## src/rtl/clock_set_ctrl_pkg.sv

```systemverilog
// Shared definitions for the clock/alarm mode and time-set controller.
package clock_set_ctrl_pkg;

   localparam int HOURS  = 24;
   localparam int MINS   = 60;
   localparam int HOUR_W = 5;
   localparam int MIN_W  = 6;

   typedef enum logic [2:0] {
      ST_RUN   = 3'd0,
      ST_SET_H = 3'd1,
      ST_SET_M = 3'd2,
      ST_AL_H  = 3'd3,
      ST_AL_M  = 3'd4
   } state_e;

endpackage

```

## src/rtl/clock_set_ctrl_edit_wrap_ctr.sv

```systemverilog
// Modulo-N up/down counter with synchronous load; load beats up/down,
// and up together with down leaves the value unchanged.
module edit_wrap_ctr #(
   parameter int N = 24,
   parameter int W = 5
) (
   input  logic         clk,
   input  logic         rst,
   input  logic         i_load,
   input  logic [W-1:0] i_load_val,
   input  logic         i_up,
   input  logic         i_dn,
   output logic [W-1:0] o_val
);

   logic [W-1:0] r_val;

   always_ff @(posedge clk or negedge rst) begin
      if (!rst)
         r_val <= '0;
      else if (i_load)
         r_val <= i_load_val;
      else if (i_up && !i_dn)
         r_val <= (r_val == W'(N-1)) ? '0 : r_val + 1'b1;
      else if (i_dn && !i_up)
         r_val <= (r_val == '0) ? W'(N-1) : r_val - 1'b1;
   end

   assign o_val = r_val;

endmodule

```

## src/rtl/clock_set_ctrl.sv

```systemverilog
// Mode FSM for the digital clock: run, set clock h/m, set alarm h/m.
// Owns the alarm registers and drives the timekeeper load strobe and blink.
module clock_set_ctrl
   import clock_set_ctrl_pkg::*;
#(
   parameter int TIMEOUT_TICKS = 10
) (
   input  logic              clk,
   input  logic              rst,
   input  logic              tick_1hz,
   input  logic              btn_mode,
   input  logic              btn_up,
   input  logic              btn_down,
   input  logic              btn_ok,
   input  logic [HOUR_W-1:0] cur_hour,
   input  logic [MIN_W-1:0]  cur_min,
   output logic [2:0]        mode,
   output logic [HOUR_W-1:0] edit_hour,
   output logic [MIN_W-1:0]  edit_min,
   output logic              time_load,
   output logic [HOUR_W-1:0] alarm_hour,
   output logic [MIN_W-1:0]  alarm_min,
   output logic              alarm_en,
   output logic              blink
);

   localparam int TO_W = $clog2(TIMEOUT_TICKS + 1);

   state_e            r_state, w_next;
   logic [TO_W-1:0]   r_to_cnt;
   logic              r_time_load, r_blink, r_alarm_en;
   logic [HOUR_W-1:0] r_alarm_hour;
   logic [MIN_W-1:0]  r_alarm_min;

   logic              w_any_btn, w_up, w_dn, w_timeout;
   logic              w_ld_cur, w_ld_al, w_h_en, w_m_en;
   logic              w_load_nxt, w_commit_al, w_toggle_en;
   logic [TO_W-1:0]   w_to_inc;
   logic [HOUR_W-1:0] w_h_ld_val;
   logic [MIN_W-1:0]  w_m_ld_val;

   assign w_any_btn = btn_mode | btn_up | btn_down | btn_ok;
   assign w_up      = btn_up & ~btn_down;
   assign w_dn      = btn_down & ~btn_up;
   assign w_to_inc  = r_to_cnt + 1'b1;
   // Any button restarts the idle count, so a coincident tick cannot time out.
   assign w_timeout = (r_state != ST_RUN) && tick_1hz && !w_any_btn &&
                      (w_to_inc == TO_W'(TIMEOUT_TICKS));

   always_comb begin
      w_next      = r_state;
      w_ld_cur    = 1'b0;
      w_ld_al     = 1'b0;
      w_h_en      = 1'b0;
      w_m_en      = 1'b0;
      w_load_nxt  = 1'b0;
      w_commit_al = 1'b0;
      w_toggle_en = 1'b0;
      case (r_state)
         ST_RUN: begin
            if (btn_ok)
               w_toggle_en = 1'b1;
            else if (btn_mode) begin
               w_next   = ST_SET_H;
               w_ld_cur = 1'b1;
            end
         end
         ST_SET_H: begin
            if (btn_ok) begin
               w_next     = ST_RUN;
               w_load_nxt = 1'b1;
            end else if (btn_mode)
               w_next = ST_SET_M;
            else
               w_h_en = 1'b1;
         end
         ST_SET_M: begin
            if (btn_ok) begin
               w_next     = ST_RUN;
               w_load_nxt = 1'b1;
            end else if (btn_mode) begin
               w_next  = ST_AL_H;
               w_ld_al = 1'b1;
            end else
               w_m_en = 1'b1;
         end
         ST_AL_H: begin
            if (btn_ok) begin
               w_next      = ST_RUN;
               w_commit_al = 1'b1;
            end else if (btn_mode)
               w_next = ST_AL_M;
            else
               w_h_en = 1'b1;
         end
         ST_AL_M: begin
            if (btn_ok) begin
               w_next      = ST_RUN;
               w_commit_al = 1'b1;
            end else if (btn_mode)
               w_next = ST_RUN;
            else
               w_m_en = 1'b1;
         end
         default: w_next = ST_RUN;
      endcase
      if (w_timeout)
         w_next = ST_RUN;
   end

   assign w_h_ld_val = w_ld_al ? r_alarm_hour : cur_hour;
   assign w_m_ld_val = w_ld_al ? r_alarm_min  : cur_min;

   edit_wrap_ctr #(.N(HOURS), .W(HOUR_W)) u_hour (
      .clk        (clk),
      .rst        (rst),
      .i_load     (w_ld_cur | w_ld_al),
      .i_load_val (w_h_ld_val),
      .i_up       (w_h_en & w_up),
      .i_dn       (w_h_en & w_dn),
      .o_val      (edit_hour)
   );

   edit_wrap_ctr #(.N(MINS), .W(MIN_W)) u_min (
      .clk        (clk),
      .rst        (rst),
      .i_load     (w_ld_cur | w_ld_al),
      .i_load_val (w_m_ld_val),
      .i_up       (w_m_en & w_up),
      .i_dn       (w_m_en & w_dn),
      .o_val      (edit_min)
   );

   always_ff @(posedge clk or negedge rst) begin
      if (!rst) begin
         r_state      <= ST_RUN;
         r_to_cnt     <= '0;
         r_time_load  <= 1'b0;
         r_blink      <= 1'b0;
         r_alarm_en   <= 1'b0;
         r_alarm_hour <= '0;
         r_alarm_min  <= '0;
      end else begin
         r_state     <= w_next;
         r_time_load <= w_load_nxt;

         if (w_next == ST_RUN || w_any_btn || w_next != r_state)
            r_to_cnt <= '0;
         else if (tick_1hz)
            r_to_cnt <= w_to_inc;

         // Blink restarts high on each field entry so the new field shows at once.
         if (w_next == ST_RUN)
            r_blink <= 1'b0;
         else if (w_next != r_state)
            r_blink <= 1'b1;
         else if (tick_1hz)
            r_blink <= ~r_blink;

         if (w_commit_al) begin
            r_alarm_hour <= edit_hour;
            r_alarm_min  <= edit_min;
            r_alarm_en   <= 1'b1;
         end else if (w_toggle_en)
            r_alarm_en <= ~r_alarm_en;
      end
   end

   assign mode       = r_state;
   assign time_load  = r_time_load;
   assign blink      = r_blink;
   assign alarm_en   = r_alarm_en;
   assign alarm_hour = r_alarm_hour;
   assign alarm_min  = r_alarm_min;

endmodule
```

## config.mk

```make
export PLATFORM = asap7
export DESIGN_NAME = clock_set_ctrl
export DESIGN_NICKNAME = d
export VERILOG_FILES = /design/src/rtl/clock_set_ctrl_pkg.sv /design/src/rtl/clock_set_ctrl_edit_wrap_ctr.sv /design/src/rtl/clock_set_ctrl.sv
export SDC_FILE = /design/constraint.sdc
export NUM_CORES = 1
export LEC_CHECK = 0
export BUFFER_PORTS_ARGS = -buffer_cell BUFx2_ASAP7_75t_R
export CAP_MARGIN = 5
export CORE_UTILIZATION = 60
export CORNER = TC
export DETAILED_ROUTE_END_ITERATION = 8
export PLACE_DENSITY = 0.85
export SLEW_MARGIN = 20
export SYNTH_ARGS = -nofsm -noshare
export SYNTH_HDL_FRONTEND = slang
export SYNTH_SLANG_ARGS = --single-unit
```

## constraint.sdc

```tcl
# times in ps, capacitances in fF
create_clock -name clk -period 730 [get_ports clk]
set_input_delay 36.5 -clock clk [delete_from_list [all_inputs] [get_ports clk]]
set_output_delay 36.5 -clock clk [all_outputs]
set_load 3 [all_outputs]
```

## asap7_excerpts/config.mk

```make
# Some lines of asap7/config.mk
# The design's config.mk overrides what is set with ?=.
export DONT_USE_CELLS          = *x1p*_ASAP7* *xp*_ASAP7*
export DONT_USE_CELLS          += SDF* ICG*
export IO_PLACER_H             ?= M4
export IO_PLACER_V             ?= M5
export PLACE_DENSITY ?= 0.60
export MIN_ROUTING_LAYER       ?= M2
export MIN_CLK_ROUTING_LAYER   ?= M4
export MAX_ROUTING_LAYER       ?= M7
```

## asap7_excerpts/tech.lef

```lef
# Some lines of asap7/lef/asap7_tech_1x_201209.lef
LAYER M1
  TYPE ROUTING ;
  DIRECTION VERTICAL ;
  PITCH 0.036 ;
  WIDTH 0.018 ;
END M1
LAYER M2
  TYPE ROUTING ;
  DIRECTION HORIZONTAL ;
  WIDTH 0.018 ;
  PITCH 0.045 0.036 ;
END M2
LAYER M3
  TYPE ROUTING ;
  DIRECTION VERTICAL ;
  PITCH 0.036 ;
  WIDTH 0.018 ;
END M3
LAYER M4
  TYPE ROUTING ;
  DIRECTION HORIZONTAL ;
  PITCH 0.048 ;
  WIDTH 0.024 ;
END M4
LAYER M5
  TYPE ROUTING ;
  DIRECTION VERTICAL ;
  PITCH 0.048 ;
  WIDTH 0.024 ;
END M5
LAYER M6
  TYPE ROUTING ;
  DIRECTION HORIZONTAL ;
  PITCH 0.064 ;
  WIDTH 0.032 ;
END M6
LAYER M7
  TYPE ROUTING ;
  DIRECTION VERTICAL ;
  PITCH 0.064 ;
  WIDTH 0.032 ;
  TYPE ROUTING ;
  DIRECTION VERTICAL ;
END M7
# Some lines of asap7/lef/asap7sc7p5t_28_R_1x_220121a.lef
SITE asap7sc7p5t
  CLASS CORE ;
  SIZE 0.054 BY 0.270 ;
END asap7sc7p5t
```

## asap7_excerpts/setRC.tcl

```tcl
# Some lines of asap7/setRC.tcl
# kohm/um and fF/um, for estimates until the routed wires are extracted.
set_layer_rc -layer M2 -resistance 4.62311E-02 -capacitance 1.84542E-01
set_layer_rc -layer M3 -resistance 3.63251E-02 -capacitance 1.53955E-01
set_layer_rc -layer M4 -resistance 2.03083E-02 -capacitance 1.89434E-01
set_layer_rc -layer M5 -resistance 1.93005E-02 -capacitance 1.71593E-01
set_layer_rc -layer M6 -resistance 1.18619E-02 -capacitance 1.76146E-01
set_layer_rc -layer M7 -resistance 1.25311E-02 -capacitance 1.47030E-01
set_wire_rc -signal -resistance 3.23151E-02 -capacitance 1.73323E-01
set_wire_rc -clock -resistance 5.13971E-02 -capacitance 1.44549E-01
```

## asap7_excerpts/cells.lib

```liberty
/* An excerpt, not the whole library; the values are those that the flow read. Cells: for some kinds
   of gate, the type with the most total area after synthesis of the first run. Some cells of the
   worst setup path after synthesis of the first run are included. Some of that path's arcs have
   their delay table, in full. Of an arc's conditions, only those that set its delay on the path are
   kept. The other tables are samples, cut to their first index points. All files have the units and
   conditions of the first. Other cells, attributes and tables are omitted. */
/* asap7/lib/NLDM/asap7sc7p5t_AO_RVT_TT_nldm_211120.lib.gz */
library (asap7sc7p5t_AO_RVT_TT_nldm_211120) {
  delay_model : table_lookup;
  capacitive_load_unit (1,ff);
  leakage_power_unit : "1pW";
  time_unit : "1ps";
  voltage_unit : "1V";
  nom_temperature : 25;
  nom_voltage : 0.7;
  operating_conditions (PVT_0P7V_25C) {
    process : 1;
    temperature : 25;
    voltage : 0.7;
  }
  cell (AO21x1_ASAP7_75t_R) {
    area : 0.08748;
    leakage_power () {
      value : 121.333;
    }
    pin (Y) {
      direction : output;
      function : "(A1 * A2) + (B)";
    }
    pin (A1) {
      direction : input;
      capacitance : 0.556025;
      rise_capacitance : 0.556025;
      fall_capacitance : 0.547479;
    }
    pin (A2) {
      direction : input;
      capacitance : 0.57002;
      rise_capacitance : 0.57002;
      fall_capacitance : 0.56961;
    }
    pin (B) {
      direction : input;
      capacitance : 0.570737;
      rise_capacitance : 0.56451;
      fall_capacitance : 0.570737;
    }
  }
}
/* asap7/lib/NLDM/asap7sc7p5t_OA_RVT_TT_nldm_211120.lib.gz */
library (asap7sc7p5t_OA_RVT_TT_nldm_211120) {
  cell (OA21x2_ASAP7_75t_R) {
    area : 0.10206;
    leakage_power () {
      value : 177.822;
    }
    pin (Y) {
      direction : output;
      function : "(A1 * B) + (A2 * B)";
    }
    pin (A1) {
      direction : input;
      capacitance : 0.554684;
      rise_capacitance : 0.547145;
      fall_capacitance : 0.554684;
    }
    pin (A2) {
      direction : input;
      capacitance : 0.584891;
      rise_capacitance : 0.583924;
      fall_capacitance : 0.584891;
    }
    pin (B) {
      direction : input;
      capacitance : 0.572654;
      rise_capacitance : 0.572654;
      fall_capacitance : 0.565111;
    }
  }
}
/* asap7/lib/NLDM/asap7sc7p5t_SEQ_RVT_TT_nldm_220123.lib */
library (asap7sc7p5t_SEQ_RVT_TT_nldm_220123) {
  lu_table_template (delay_template_7x7) {
    variable_1 : input_net_transition;
    variable_2 : total_output_net_capacitance;
  }
  power_lut_template (passive_power_template_7x1) {
    variable_1 : input_transition_time;
  }
  cell (DFFASRHQNx1_ASAP7_75t_R) {
    area : 0.37908;
    leakage_power () {
      value : 288.555;
    }
    pin (QN) {
      direction : output;
      function : "IQN";
      timing () {
        related_pin : "CLK";
        timing_sense : non_unate;
        timing_type : rising_edge;
        cell_fall (delay_template_7x7) {
          index_1 ("5, 10, 20, 40, 80, 160, 320");
          index_2 ("0.72, 1.44, 2.88, 5.76, 11.52, 23.04, 46.08");
          values ( \
            "52.3163, 58.133, 67.2161, 80.6453, 102.26, 141.037, 216.121", \
            "54.0278, 59.8579, 68.9454, 82.3745, 103.994, 142.767, 217.848", \
            "57.3852, 63.2169, 72.3062, 85.7377, 107.359, 146.133, 221.215", \
            "63.0432, 68.8819, 77.9739, 91.4094, 113.046, 151.79, 226.828", \
            "71.2421, 77.1001, 86.1947, 99.6339, 121.274, 160.028, 235.072", \
            "82.509, 88.3227, 97.4044, 110.844, 132.466, 171.227, 246.26", \
            "97.6352, 103.419, 112.47, 125.896, 147.549, 186.348, 261.403" \
          );
        }
      }
    }
    pin (CLK) {
      direction : input;
      capacitance : 0.462899;
      rise_capacitance : 0.462899;
      fall_capacitance : 0.461096;
      internal_power () {
        when : "(!D * !RESETN * !SETN * !QN)";
        rise_power (passive_power_template_7x1) {
          index_1 ("5, 10");
          values ( \
            "0.267014, 0.264108" \
          );
        }
      }
    }
    pin (D) {
      direction : input;
      capacitance : 0.561679;
      rise_capacitance : 0.561679;
      fall_capacitance : 0.558755;
    }
    pin (RESETN) {
      direction : input;
      capacitance : 0.73979;
      rise_capacitance : 0.73979;
      fall_capacitance : 0.737324;
    }
    pin (SETN) {
      direction : input;
      capacitance : 1.07945;
      rise_capacitance : 1.07724;
      fall_capacitance : 1.07945;
    }
    ff (IQN,IQNN) {
      clear : "!SETN";
      clocked_on : "CLK";
      next_state : "!D";
      preset : "!RESETN";
    }
  }
}
/* asap7/lib/NLDM/asap7sc7p5t_SIMPLE_RVT_TT_nldm_211120.lib.gz */
library (asap7sc7p5t_SIMPLE_RVT_TT_nldm_211120) {
  lu_table_template (delay_template_7x7_x1) {
    variable_1 : input_net_transition;
    variable_2 : total_output_net_capacitance;
  }
  cell (NAND2x1_ASAP7_75t_R) {
    area : 0.08748;
    leakage_power () {
      value : 91.2355;
    }
    pin (Y) {
      direction : output;
      function : "(!A) + (!B)";
    }
    pin (A) {
      direction : input;
      capacitance : 0.990183;
      rise_capacitance : 0.990183;
      fall_capacitance : 0.953971;
    }
    pin (B) {
      direction : input;
      capacitance : 0.990331;
      rise_capacitance : 0.988843;
      fall_capacitance : 0.990331;
    }
  }
  cell (OR5x1_ASAP7_75t_R) {
    area : 0.11664;
    pin (Y) {
      direction : output;
      function : "(A) + (B) + (C) + (D) + (E)";
      timing () {
        related_pin : "E";
        timing_sense : positive_unate;
        timing_type : combinational;
        cell_fall (delay_template_7x7_x1) {
          index_1 ("5, 10, 20, 40, 80, 160, 320");
          index_2 ("0.72, 1.44, 2.88, 5.76, 11.52, 23.04, 46.08");
          values ( \
            "45.4282, 49.9858, 57.2298, 69.0952, 89.6148, 127.793, 202.651", \
            "46.5301, 51.051, 58.3369, 70.1981, 90.7104, 128.885, 203.747", \
            "48.4148, 52.9409, 60.2208, 72.0801, 92.6114, 130.787, 205.631", \
            "51.6454, 56.1852, 63.4548, 75.3126, 95.836, 134.026, 208.878", \
            "56.4926, 61.1164, 68.4875, 80.4544, 101.062, 139.182, 214.048", \
            "62.7173, 67.5539, 75.1443, 87.3886, 108.389, 146.953, 221.826", \
            "71.0968, 76.2651, 84.3625, 97.1768, 118.579, 157.382, 232.573" \
          );
        }
      }
    }
    pin (A) {
      direction : input;
      capacitance : 0.516661;
      rise_capacitance : 0.516661;
      fall_capacitance : 0.515297;
    }
    pin (B) {
      direction : input;
      capacitance : 0.469667;
      rise_capacitance : 0.458156;
      fall_capacitance : 0.469667;
    }
    pin (C) {
      direction : input;
      capacitance : 0.468006;
      rise_capacitance : 0.456165;
      fall_capacitance : 0.468006;
    }
    pin (D) {
      direction : input;
      capacitance : 0.468636;
      rise_capacitance : 0.457041;
      fall_capacitance : 0.468636;
    }
    pin (E) {
      direction : input;
      capacitance : 0.505944;
      rise_capacitance : 0.493509;
      fall_capacitance : 0.505944;
    }
  }
  cell (XNOR2x1_ASAP7_75t_R) {
    area : 0.17496;
    pin (Y) {
      direction : output;
      function : "(A * B) + (!A * !B)";
      timing () {
        related_pin : "B";
        timing_sense : positive_unate;
        timing_type : combinational;
        when : "A";
        cell_fall (delay_template_7x7_x1) {
          index_1 ("5, 10, 20, 40, 80, 160, 320");
          index_2 ("0.72, 1.44, 2.88, 5.76, 11.52, 23.04, 46.08");
          values ( \
            "17.3507, 19.8004, 24.2503, 32.6754, 49.1452, 81.8777, 147.213", \
            "19.1761, 21.5968, 26.0556, 34.4887, 50.9703, 83.7253, 149.04", \
            "22.696, 25.1206, 29.5674, 38.0097, 54.4997, 87.2699, 152.594", \
            "28.4958, 30.9651, 35.5032, 43.9435, 60.4816, 93.2513, 158.608", \
            "36.5114, 39.0664, 43.6352, 52.0927, 68.6626, 101.473, 166.807", \
            "47.3347, 50.1134, 54.8961, 63.4127, 79.9219, 112.735, 178.112", \
            "62.1633, 65.3265, 70.4781, 79.2042, 95.6688, 128.389, 193.74" \
          );
        }
      }
    }
    pin (A) {
      direction : input;
      capacitance : 1.51956;
      rise_capacitance : 1.48636;
      fall_capacitance : 1.51956;
    }
    pin (B) {
      direction : input;
      capacitance : 1.51635;
      rise_capacitance : 1.50544;
      fall_capacitance : 1.51635;
    }
  }
}
```

# --- The excerpt's cells in the synthesized netlist of the first run ---
synth_cell_usage:
  columns: ["cell_type", "count", "area_um2"]
  rows:
  - ["DFFASRHQNx1", 32, 12.131]
  - ["NAND2x1", 26, 2.274]
  - ["AO21x1", 21, 1.837]
  - ["OA21x2", 18, 1.837]
  - ["XNOR2x1", 2, 0.350]
  - ["OR5x1", 2, 0.233]
  - ["other types (34)", 172, 16.782]
  - ["total", 273, 35.444]

# --- Worst setup path after synthesis of the first run, arc by arc ---
# No wires, ideal clock.
synth_launch:
  path_kind: "register to register"
  launch_clock_arrival_ps: 0.0
synth_path_arcs:
  columns: ["cell_type", "arc", "edge_in_out", "input_slew_ps", "load_cap_fF", "cell_delay_ps"]
  rows:
  - ["DFFASRHQNx1", "CLK -> QN", "rise -> fall", 0.0, 1.20, 54.5]
  - ["BUFx6f", "A -> Y", "fall -> fall", 25.6, 5.72, 25.2]
  - ["XNOR2x1", "B -> Y", "fall -> fall", 11.6, 0.51, 19.0]
  - ["OR5x1", "E -> Y", "fall -> fall", 12.3, 1.20, 50.0]
  - ["BUFx6f", "A -> Y", "fall -> fall", 19.8, 5.55, 23.3]
  - ["OR4x1", "A -> Y", "fall -> fall", 11.1, 0.39, 30.9]
  - ["OA211x2", "B -> Y", "fall -> fall", 11.8, 0.55, 34.9]
  - ["OR3x1", "B -> Y", "fall -> fall", 12.5, 1.25, 31.8]
  - ["OAI21x1", "B -> Y", "fall -> rise", 15.9, 0.56, 8.6]
synth_path_end:
  arrival_ps: 278.2
  required_time_ps: 705.2
  path_slack_ps: 427.0

==> metrics.csv, run 1 <==
metric,value,unit
cp.arrival,443,ps
fp.coreArea,57.6,µm²
crit_type,reg -> reg,
startpoint,mode[1]$_DFF_PN0_,
async_reset_ff_share,100,%
grt_pass1_vias,2455,
regArea,12.1,µm²
synth_cell_types,40,
cts_resized,0,
worstPathRequired,762,ps
layout_common_cells,"BUFx2 (51), INVx1 (37), DFFASRHQNx1 (32), TIEHIx1 (32), NAND2x1 (26)",
gp_congestion,0.546,
cts_setup_buffers,0,
outcome,completed,
hold_viol_final,0,
drt.antenna.violating_nets,0,
cts_buffer_depth,2,
dp_hpwl,505,µm
synth_top_flop_cell,DFFASRHQNx1,
vias_per_cell,6.75,
critPathTopFamily,simple AND/OR/NAND/NOR gates,
crit_path_start_kind,register,
num_antenna_cells,0,
setup_violations,0,
cp_num_buf_inv,0,
grt_overflow,0,
peakVddDrop,1410,µV
numPortBuffers,45,
slew-limit-headroom,33.9,%
rsz0062_at_grt,no,
maxCapViolations,0,
max_stage_delay,144,ps
pwr-share-seq,36.0,%
grt_max_degree,33,
synthCells,273,
sw_frac_of_total,41.7,%
totalPowerFinal,0.277,mW
reg2reg_from,mode[1]$_DFF_PN0_,
ios,46,
setup_tns,0,ps
wl,684,µm
max_freq,2430,MHz
hold_buffers,0,
m2Wirelength,235,µm
numCtsBuffers,5,
wl_m4,73,µm
yosys_warnings,1,
dr.max_layer_used,M5,
final_layout_size_suffix_gt1_share,35.5,%
setup_slack,319,ps
multiInputGateArea,19.5,µm²
whs,6.05,ps
p_leak,26.7,nW
cts-root-buf,BUFx2,
m3_length,347,µm
drc,0,
pwr-share-clk,11.6,%
syn2layout_area_growth,14.0,%
end_kind,register,
clkSlewWorstSetupHoldPaths,33,ps
cts_tree,built,
avgSynthCellArea,0.130,µm²
path_cells,"XNOR2x1, OR5x1, OR4x1, OA211x2, OR3x1, OAI21x1",
drtIter0Drc,91,
power-per-cell-area,6850,mW/mm²
min_period_over_period,56.3,%
clock_sinks,32,
layout_commonest_cell,BUFx2,
tightest_slew,211,ps
die_w,9.69,µm
grt_pass1_wl,1100,µm
critPathMaxFanout,25,
fin_crit,411,ps
firstDrtPassIters,3,
dieArea,93.8,µm²
initial_core_util,61.6,%
post_drt_wl_per_cell,1.74,µm
vias,2658,
critPathSlowestCell,DFFASRHQNx1,
synth_seq_area_share,34.2,%
fin_nets,355,
ys_ff_latch,32,
die_y,9.69,µm
n_fill_cell,315,
p_comb_share,52.4,%
h-tree-depth,2,
final_core_util,70.2,%
p_int,0.162,mW
preCtsSetupSlack,325,ps
row_count,28,
insertion_delay,51,ps
slew_viol_final,0,
hold_path.class,in -> async,
switchingPower,0.116,mW
syn_area,35.4,µm²
track_usage,9.36,%
clock_skew,4.49,ps
## path summary, 6_finish.rpt
path / to / slack (ps) / cells after the start
min in group clk: r_to_cnt[0]$_DFFE_PN0P_ / 11 / 3
worst min-delay path: alarm_min[2]$_DFFE_PN0P_ / 6 / 1
worst max register to register: u_min.o_val[2]$_DFFE_PN0P_ / 319 / 6
worst max-delay path: u_min.o_val[2]$_DFFE_PN0P_ / 319 / 6
worst min register to register: alarm_min[5]$_DFFE_PN0P_ / 69 / 2
max in group asynchronous: r_to_cnt[3]$_DFFE_PN0P_ / 694 / 1
## state kept, by name (all words and copies together), names as in the netlist
| name | cells |
|---|---|
| u_min.o_val | 6 |
| alarm_hour | 5 |
| r_to_cnt | 4 |
| time_load | 1 |
| alarm_en | 1 |
| blink | 1 |
| mode | 3 |
| u_hour.o_val | 5 |
| alarm_min | 6 |
## power by group through the flow
stage	registers (mW)	logic, mW	clock network (mW)
finish	0.0998	0.145	0.0321
global route	0.101	0.152	0.0334
CTS	0.0996	0.146	0.0323
detailed placement	0.101	0.145	0
global placement	0.101	0.144	0
floorplan	0.0910	0.127	0
## cell families after synthesis
family / synth area share, %
XOR/XNOR: 7.32
buffers and inverters: 10.7
AO/OA/AOI/OAI: 23.3
other: 0.123
AND/OR/NAND/NOR: 24.4
flip-flops: 34.2
## synth_stat cells (8+ instances only)
cell type / instances / share of area (%)
AND2x2: 12 / 3.0
AND3x1: 9 / 2.2
AO21x1: 21 / 5.2
BUFx2: 9 / 1.9
BUFx6f: 8 / 3.3
DFFASRHQNx1: 32 / 34
INVx1: 37 / 4.6
NAND2x1: 26 / 6.4
NOR2x1: 9 / 2.2
OA211x2: 11 / 3.6
OA21x2: 18 / 5.2
OR3x1: 13 / 3.2
XNOR2x2: 9 / 4.1
## stage by stage
step / cells / instance area (µm²)
2_1_floorplan: 304 / 36.8
3_3_place_gp: 386 / 39.7
3_5_place_dp: 386 / 39.7
4_1_cts: 394 / 40.4
5_1_grt: 394 / 40.4
6_report: 394 / 40.4
## per-layer routing
layer | up-vias | track usage (%)
M7 | - | 0
M6 | 0 | 0
M5 | 0 | 2.63
M4 | 33 | 2.93
M3 | 198 | 19.5
M2 | 1408 | 20.4
M1 | 1019 | -
## area by class of cell
cell class | instances | area share [%]
multi-input cells | 182 | 48.2
well taps | 56 | 4.04
inverters | 39 | 4.40
clock buffers | 7 | 1.52
clock inverters | 1 | 0.216
repair buffers | 45 | 8.12
flip-flops and latches | 32 | 30.0
tie cells | 32 | 3.46
## worst register-to-register path, delay by kind of cell (launching register included)
kind | cells | stage delay [ps]
simple gates | 3 | 151
xor+xnor | 1 | 52
compound gates | 2 | 45
flops | 1 | 144
Power figures use the tool's default switching activity.
==> inputs of run 2 (changes only) <==
--- a/config.mk
+++ b/config.mk
@@ -7,10 +7,10 @@
 export LEC_CHECK = 0
 export BUFFER_PORTS_ARGS = -buffer_cell BUFx2_ASAP7_75t_R
 export CAP_MARGIN = 5
-export CORE_UTILIZATION = 60
+export CORE_UTILIZATION = 57
 export CORNER = TC
 export DETAILED_ROUTE_END_ITERATION = 8
-export PLACE_DENSITY = 0.85
+export PLACE_DENSITY = 0.82
 export SLEW_MARGIN = 20
 export SYNTH_ARGS = -nofsm -noshare
 export SYNTH_HDL_FRONTEND = slang
==> constraint.sdc (replaced) <==
# times in ps, capacitances in fF
create_clock -name clk -period 400 [get_ports clk]
set_input_delay 20 -clock clk [delete_from_list [all_inputs] [get_ports clk]]
set_output_delay 20 -clock clk [all_outputs]
set_load 3 [all_outputs]
==> metrics.csv, run 2 (synthesis gave the netlist of run 1 again) <==
metric,value,unit
rsz0062_at_grt,no,
max_stage_delay,68,ps
die_y,9.89,µm
p_leak,27.7,nW
tightest_slew,145,ps
cts_buffer_depth,2,
critPathSlowestCell,DFFASRHQNx1,
power-per-cell-area,12300,mW/mm²
p_comb_share,53.3,%
p_int,0.297,mW
outcome,completed,
fin_crit,319,ps
final_layout_size_suffix_gt1_share,36.8,%
cts_tree,built,
drc,0,
layout_commonest_cell,BUFx2,
min_period_over_period,79.7,%
crit_type,reg -> reg,
switchingPower,0.207,mW
fin_nets,363,
worstPathRequired,431,ps
vias_per_cell,6.76,
syn2layout_area_growth,15.7,%
path_cells,"BUFx3, AND2x2, AND3x1, NOR2x1, OR3x1, OAI21x1",
drt.antenna.violating_nets,0,
sw_frac_of_total,41.1,%
crit_path_start_kind,register,
row_count,28,
hold_buffers,3,
numPortBuffers,45,
cts_resized,0,
setup_tns,0,ps
final_cell_area,41.0,µm²
dieArea,97.7,µm²
numCtsBuffers,5,
end_kind,register,
max_freq,3140,MHz
cts_setup_buffers,0,
place_inst,391,
h-tree-depth,2,
grt_pass1_wl,1110,µm
grt_pass1_vias,2455,
cp.arrival,350,ps
die_w,9.89,µm
num_antenna_cells,0,
clock_sinks,32,
wl,670,µm
vias,2710,
dp_hpwl,506,µm
drtIter0Drc,34,
hold_viol_final,0,
hold_path.class,in -> async,
ios,46,
gp_congestion,0.532,
final_core_util,69.3,%
cts-root-buf,BUFx2,
firstDrtPassIters,4,
slew_viol_final,0,
pwr-share-clk,11.2,%
post_drt_wl_per_cell,1.67,µm
setup_violations,0,
clock_skew,4.71,ps
grt_max_degree,33,
cp_num_buf_inv,1,
fin_cells,401,
fp.coreArea,59.2,µm²
pwr-share-seq,35.5,%
insertion_delay,51,ps
initial_core_util,59.9,%
slew-limit-headroom,54.8,%
maxCapViolations,0,
grt_overflow,0,
place_area,40.2,µm²
whs,4.05,ps
critPathMaxFanout,15,
peakVddDrop,2490,µV
clkSlewWorstSetupHoldPaths,31,ps
layout_common_cells,"BUFx2 (54), INVx1 (37), DFFASRHQNx1 (32), TIEHIx1 (32), NAND2x1 (26)",
critPathTopFamily,simple AND/OR/NAND/NOR gates,
track_usage,8.67,%
[run 2: layout make-up]
| cell class | instances | area [µm²] |
|---|---|---|
| Multi-Input combinational cell | 182 | 19.5 |
| Inverter | 39 | 1.78 |
| Fill cell | 340 | 18.2 |
| Tap cell | 56 | 1.63 |
| Tie cell | 32 | 1.40 |
| Timing Repair Buffer | 53 | 3.94 |
| Sequential cell | 32 | 12.1 |
| Clock buffer | 7 | 0.642 |
[run 2: path summary, 6_finish.rpt]
| path | start | endpoint | slack (ps) | cells past startpoint |
|---|---|---|---|---|
| min reg2reg | u_hour.o_val[4]$_DFFE_PN0P_ | u_hour.o_val[4]$_DFFE_PN0P_ | 68 | 1 |
| max in group asynchronous | rst | u_hour.o_val[2]$_DFFE_PN0P_ | 362 | 2 |
| max reg2reg | mode[2]$_DFF_PN0_ | u_min.o_val[3]$_DFFE_PN0P_ | 81 | 6 |
| max | mode[2]$_DFF_PN0_ | u_min.o_val[3]$_DFFE_PN0P_ | 81 | 6 |
| min in group clk | cur_min[1] | u_min.o_val[1]$_DFFE_PN0P_ | 8 | 4 |
| min | rst | r_to_cnt[2]$_DFFE_PN0P_ | 4 | 2 |
[run 2: through the flow]
stage          setup slack, ps  power [mW]
3_3_place_gp              84.5       0.448
5_1_grt                   68.3       0.523
4_1_cts                   79.7       0.506
2_1_floorplan             97.0       0.398
6_report                  81.2       0.504
3_5_place_dp              82.1       0.450
[run 2: power groups by stage]
stage / registers (mW) / logic (mW) / clock network, mW
floorplan: 0.166 / 0.232 / 0
CTS: 0.179 / 0.270 / 0.0575
detailed placement: 0.182 / 0.268 / 0
global route: 0.182 / 0.281 / 0.0598
finish: 0.179 / 0.269 / 0.0565
global placement: 0.181 / 0.267 / 0
[run 2: layer usage]
metal	GRT usage (%)	routed length, µm
M2	20.1	240
M3	16.7	319
M4	2.94	85
M5	2.71	25
M6	0	0
M7	0	0
==> inputs of run 3 (changes only) <==
--- a/config.mk
+++ b/config.mk
@@ -5,9 +5,10 @@
 export SDC_FILE = /design/constraint.sdc
 export NUM_CORES = 1
 export LEC_CHECK = 0
+export ABC_AREA = 1
 export BUFFER_PORTS_ARGS = -buffer_cell BUFx2_ASAP7_75t_R
 export CAP_MARGIN = 5
-export CORE_UTILIZATION = 57
+export CORE_UTILIZATION = 58
 export CORNER = TC
 export DETAILED_ROUTE_END_ITERATION = 8
 export PLACE_DENSITY = 0.82
==> constraint.sdc (replaced) <==
# times in ps, capacitances in fF
create_clock -name clk -period 295 [get_ports clk]
set_input_delay 14.75 -clock clk [delete_from_list [all_inputs] [get_ports clk]]
set_output_delay 14.75 -clock clk [all_outputs]
set_load 3 [all_outputs]
==> metrics.csv, run 3 <==
metric,value,unit
tightest_slew,141,ps
setup_tns,0,ps
hold_end,u_min.o_val[5]$_DFFE_PN0P_,
syn_area,38.0,µm²
cp.arrival,314,ps
hold_path_depth,4,
grt_max_degree,33,
clock_sinks,32,
power-per-cell-area,15200,mW/mm²
r2r_setup_slack,14,ps
track_usage,8.58,%
synth_seq_area_share,31.9,%
syn2layout_area_growth,20.2,%
drt.antenna.violating_nets,0,
max_freq,3560,MHz
post_drt_wl_per_cell,1.49,µm
row_count,29,
insertion_delay,50,ps
synthCells,307,
h-tree-depth,2,
async_reset_ff_share,100,%
path_cells,"NOR2x1, NAND2x1, NOR2x1, INVx1, AO21x1, AND2x2, AOI21x1",
synth_cell_types,33,
die_y,10.1,µm
path_common_cell,NOR2x1,
maxCapViolations,0,
clock_skew,4.03,ps
outcome,completed,
peakVddDrop,3920,µV
final_layout_size_suffix_gt1_share,29.5,%
final_cell_area,45.7,µm²
numCtsBuffers,5,
cts-root-buf,BUFx2,
hold_path.class,in -> reg,
min_period_over_period,95.2,%
slew_viol_final,0,
layout_common_cells,"BUFx2 (55), NOR2x1 (51), INVx1 (40)",
r2r-end,blink$_DFFE_PN0P_,
fin_nets,414,
yosys_warnings,1,
fp.coreArea,63.0,µm²
grt_pass1_wl,1130,µm
num_antenna_cells,0,
p_leak,32.5,nW
synth_top_area_share,31.9,%
grt_overflow,0,
vias,2740,
place_area,44.2,µm²
cts_buffer_depth,2,
ff2ff_path_depth,7,
die_w,10.1,µm
hold_viol_final,0,
worstPathRequired,328,ps
firstDrtPassIters,3,
grt_pass1_vias,2704,
ys_ff_latch,32,
numPortBuffers,45,
critPathSlowestCell,DFFASRHQNx1,
end_kind,register,
drc,0,
max_stage_delay,90,ps
dieArea,102,µm²
synthMostInstantiatedCell,NOR2x1,
ios,46,
synth_top_flop_cell,DFFASRHQNx1,
critPathMaxFanout,7,
gp_congestion,0.553,
cts_tree,built,
layout_commonest_cell,BUFx2,
initial_core_util,60.3,%
ys_top_cells_by_area,"DFFASRHQNx1 (32%), NOR2x1 (12%), AO21x1 (8.5%)",
vias_per_cell,6.02,
final_core_util,72.5,%
synth_top_area_cell,DFFASRHQNx1,
dp_hpwl,547,µm
clkSlewWorstSetupHoldPaths,31,ps
fin_crit,281,ps
cts_resized,0,
setup_violations,0,
reg2reg_from,mode[1]$_DFF_PN0_,
crit_path_start_kind,register,
hold_start,cur_min[5],
wl,676,µm
synthTopCellsByCount,"NOR2x1 (51), INVx1 (40), AO21x1 (37)",
slew-limit-headroom,56.0,%
rsz0062_at_grt,no,
drtIter0Drc,49,
crit_type,reg -> reg,
avgSynthCellArea,0.124,µm²
==> run 3: cell types whose count changed after synthesis, moves of 7 or more <==
| cell | before | now |
|---|---|---|
| OR3x1 | 13 | 1 |
| AO21x1 | 21 | 37 |
| BUFx6f | 8 | 1 |
| OA21x2 | 18 | 4 |
| NAND2x1 | 26 | 34 |
| OAI21x1 | 6 | 21 |
| NOR2x1 | 9 | 51 |
| AND3x1 | 9 | 2 |
| AOI21x1 | 5 | 16 |
==> run 3: stage by stage <==
| stage | hold slack, ps | std cells | total power, mW | worst slack, ps |
|---|---|---|---|---|
| finish | 3.20 | 455 | 0.695 | 14.2 |
| global placement | 44.4 | 441 | 0.593 | 12.7 |
| detailed placement | 45.0 | 441 | 0.597 | 9.42 |
| floorplan | -6.41 | 338 | 0.517 | 36.9 |
| CTS | 0.0605 | 452 | 0.697 | 7.96 |
| global route | 0.587 | 455 | 0.723 | 3.78 |
==> run 3: worst max-delay path, delay by kind of cell (launching register included) <==
kind | cells | cell delay, ps
AOI/OAI and AO/OA | 2 | 50
buffers and inverters | 1 | 17
DFF | 1 | 90
and+or+nand+nor | 4 | 105
==> run 3: worst max path at each step <==
stage,depth (start not counted),slack (ps),end,startpoint
final,7,14,blink$_DFFE_PN0P_,mode[1]$_DFF_PN0_
after global routing,7,4,blink$_DFFE_PN0P_,mode[1]$_DFF_PN0_
after CTS,8,8,u_min.o_val[5]$_DFFE_PN0P_,mode[0]$_DFF_PN0_
after detailed placement,8,9,u_min.o_val[5]$_DFFE_PN0P_,mode[0]$_DFF_PN0_
after global placement,8,13,u_min.o_val[5]$_DFFE_PN0P_,mode[0]$_DFF_PN0_
after floorplan,7,37,u_hour.o_val[1]$_DFFE_PN0P_,mode[2]$_DFF_PN0_
==> run 3: area by class of cell <==
type                            instances  area (µm²)
Tie cell                               32        1.40
Inverter                               51        2.64
Timing Repair Buffer                   59        4.55
Clock buffer                            8       0.948
Tap cell                               58        1.69
Fill cell                             367        17.3
Sequential cell                        32        12.1
Multi-Input combinational cell        215        22.3
==> run 3: layer usage <==
layer | up-vias | wire length (µm) | track usage (%)
M4 | 27 | 62 | 3.45
M1 | 1122 | - | -
M3 | 125 | 339 | 18.4
M2 | 1466 | 251 | 17.5
M6 | 0 | 0 | 0
M5 | 0 | 23 | 2.28
M7 | - | 0 | 0
==> run 3: what timing repair did <==
item                                   4_1_cts  5_1_grt
setup buffers                                0        1
endpoints found under the hold margin       34        4
setup endpoints to repair                    0        2
hold buffers                                 3        2
==> run 3: logic make-up (layout without fill, tap and decap cells) <==
logic type             Yosys count  after routing  share of synthesized area [%]
buffers and inverters           59            118                           9.25
XOR/XNOR                        12             12                           5.07
flip-flops                      32             32                           31.9
AO/OA/AOI/OAI                   89             89                           25.0
AND/OR/NAND/NOR                114            114                           28.7
other                            1             32                          0.115
==> run 3: power by group <==
group / switching, mW / internal (mW)
Combinational: 0.211 / 0.167
Sequential: 0.0482 / 0.168
Clock: 0.0443 / 0.0568
Total: 0.303 / 0.392
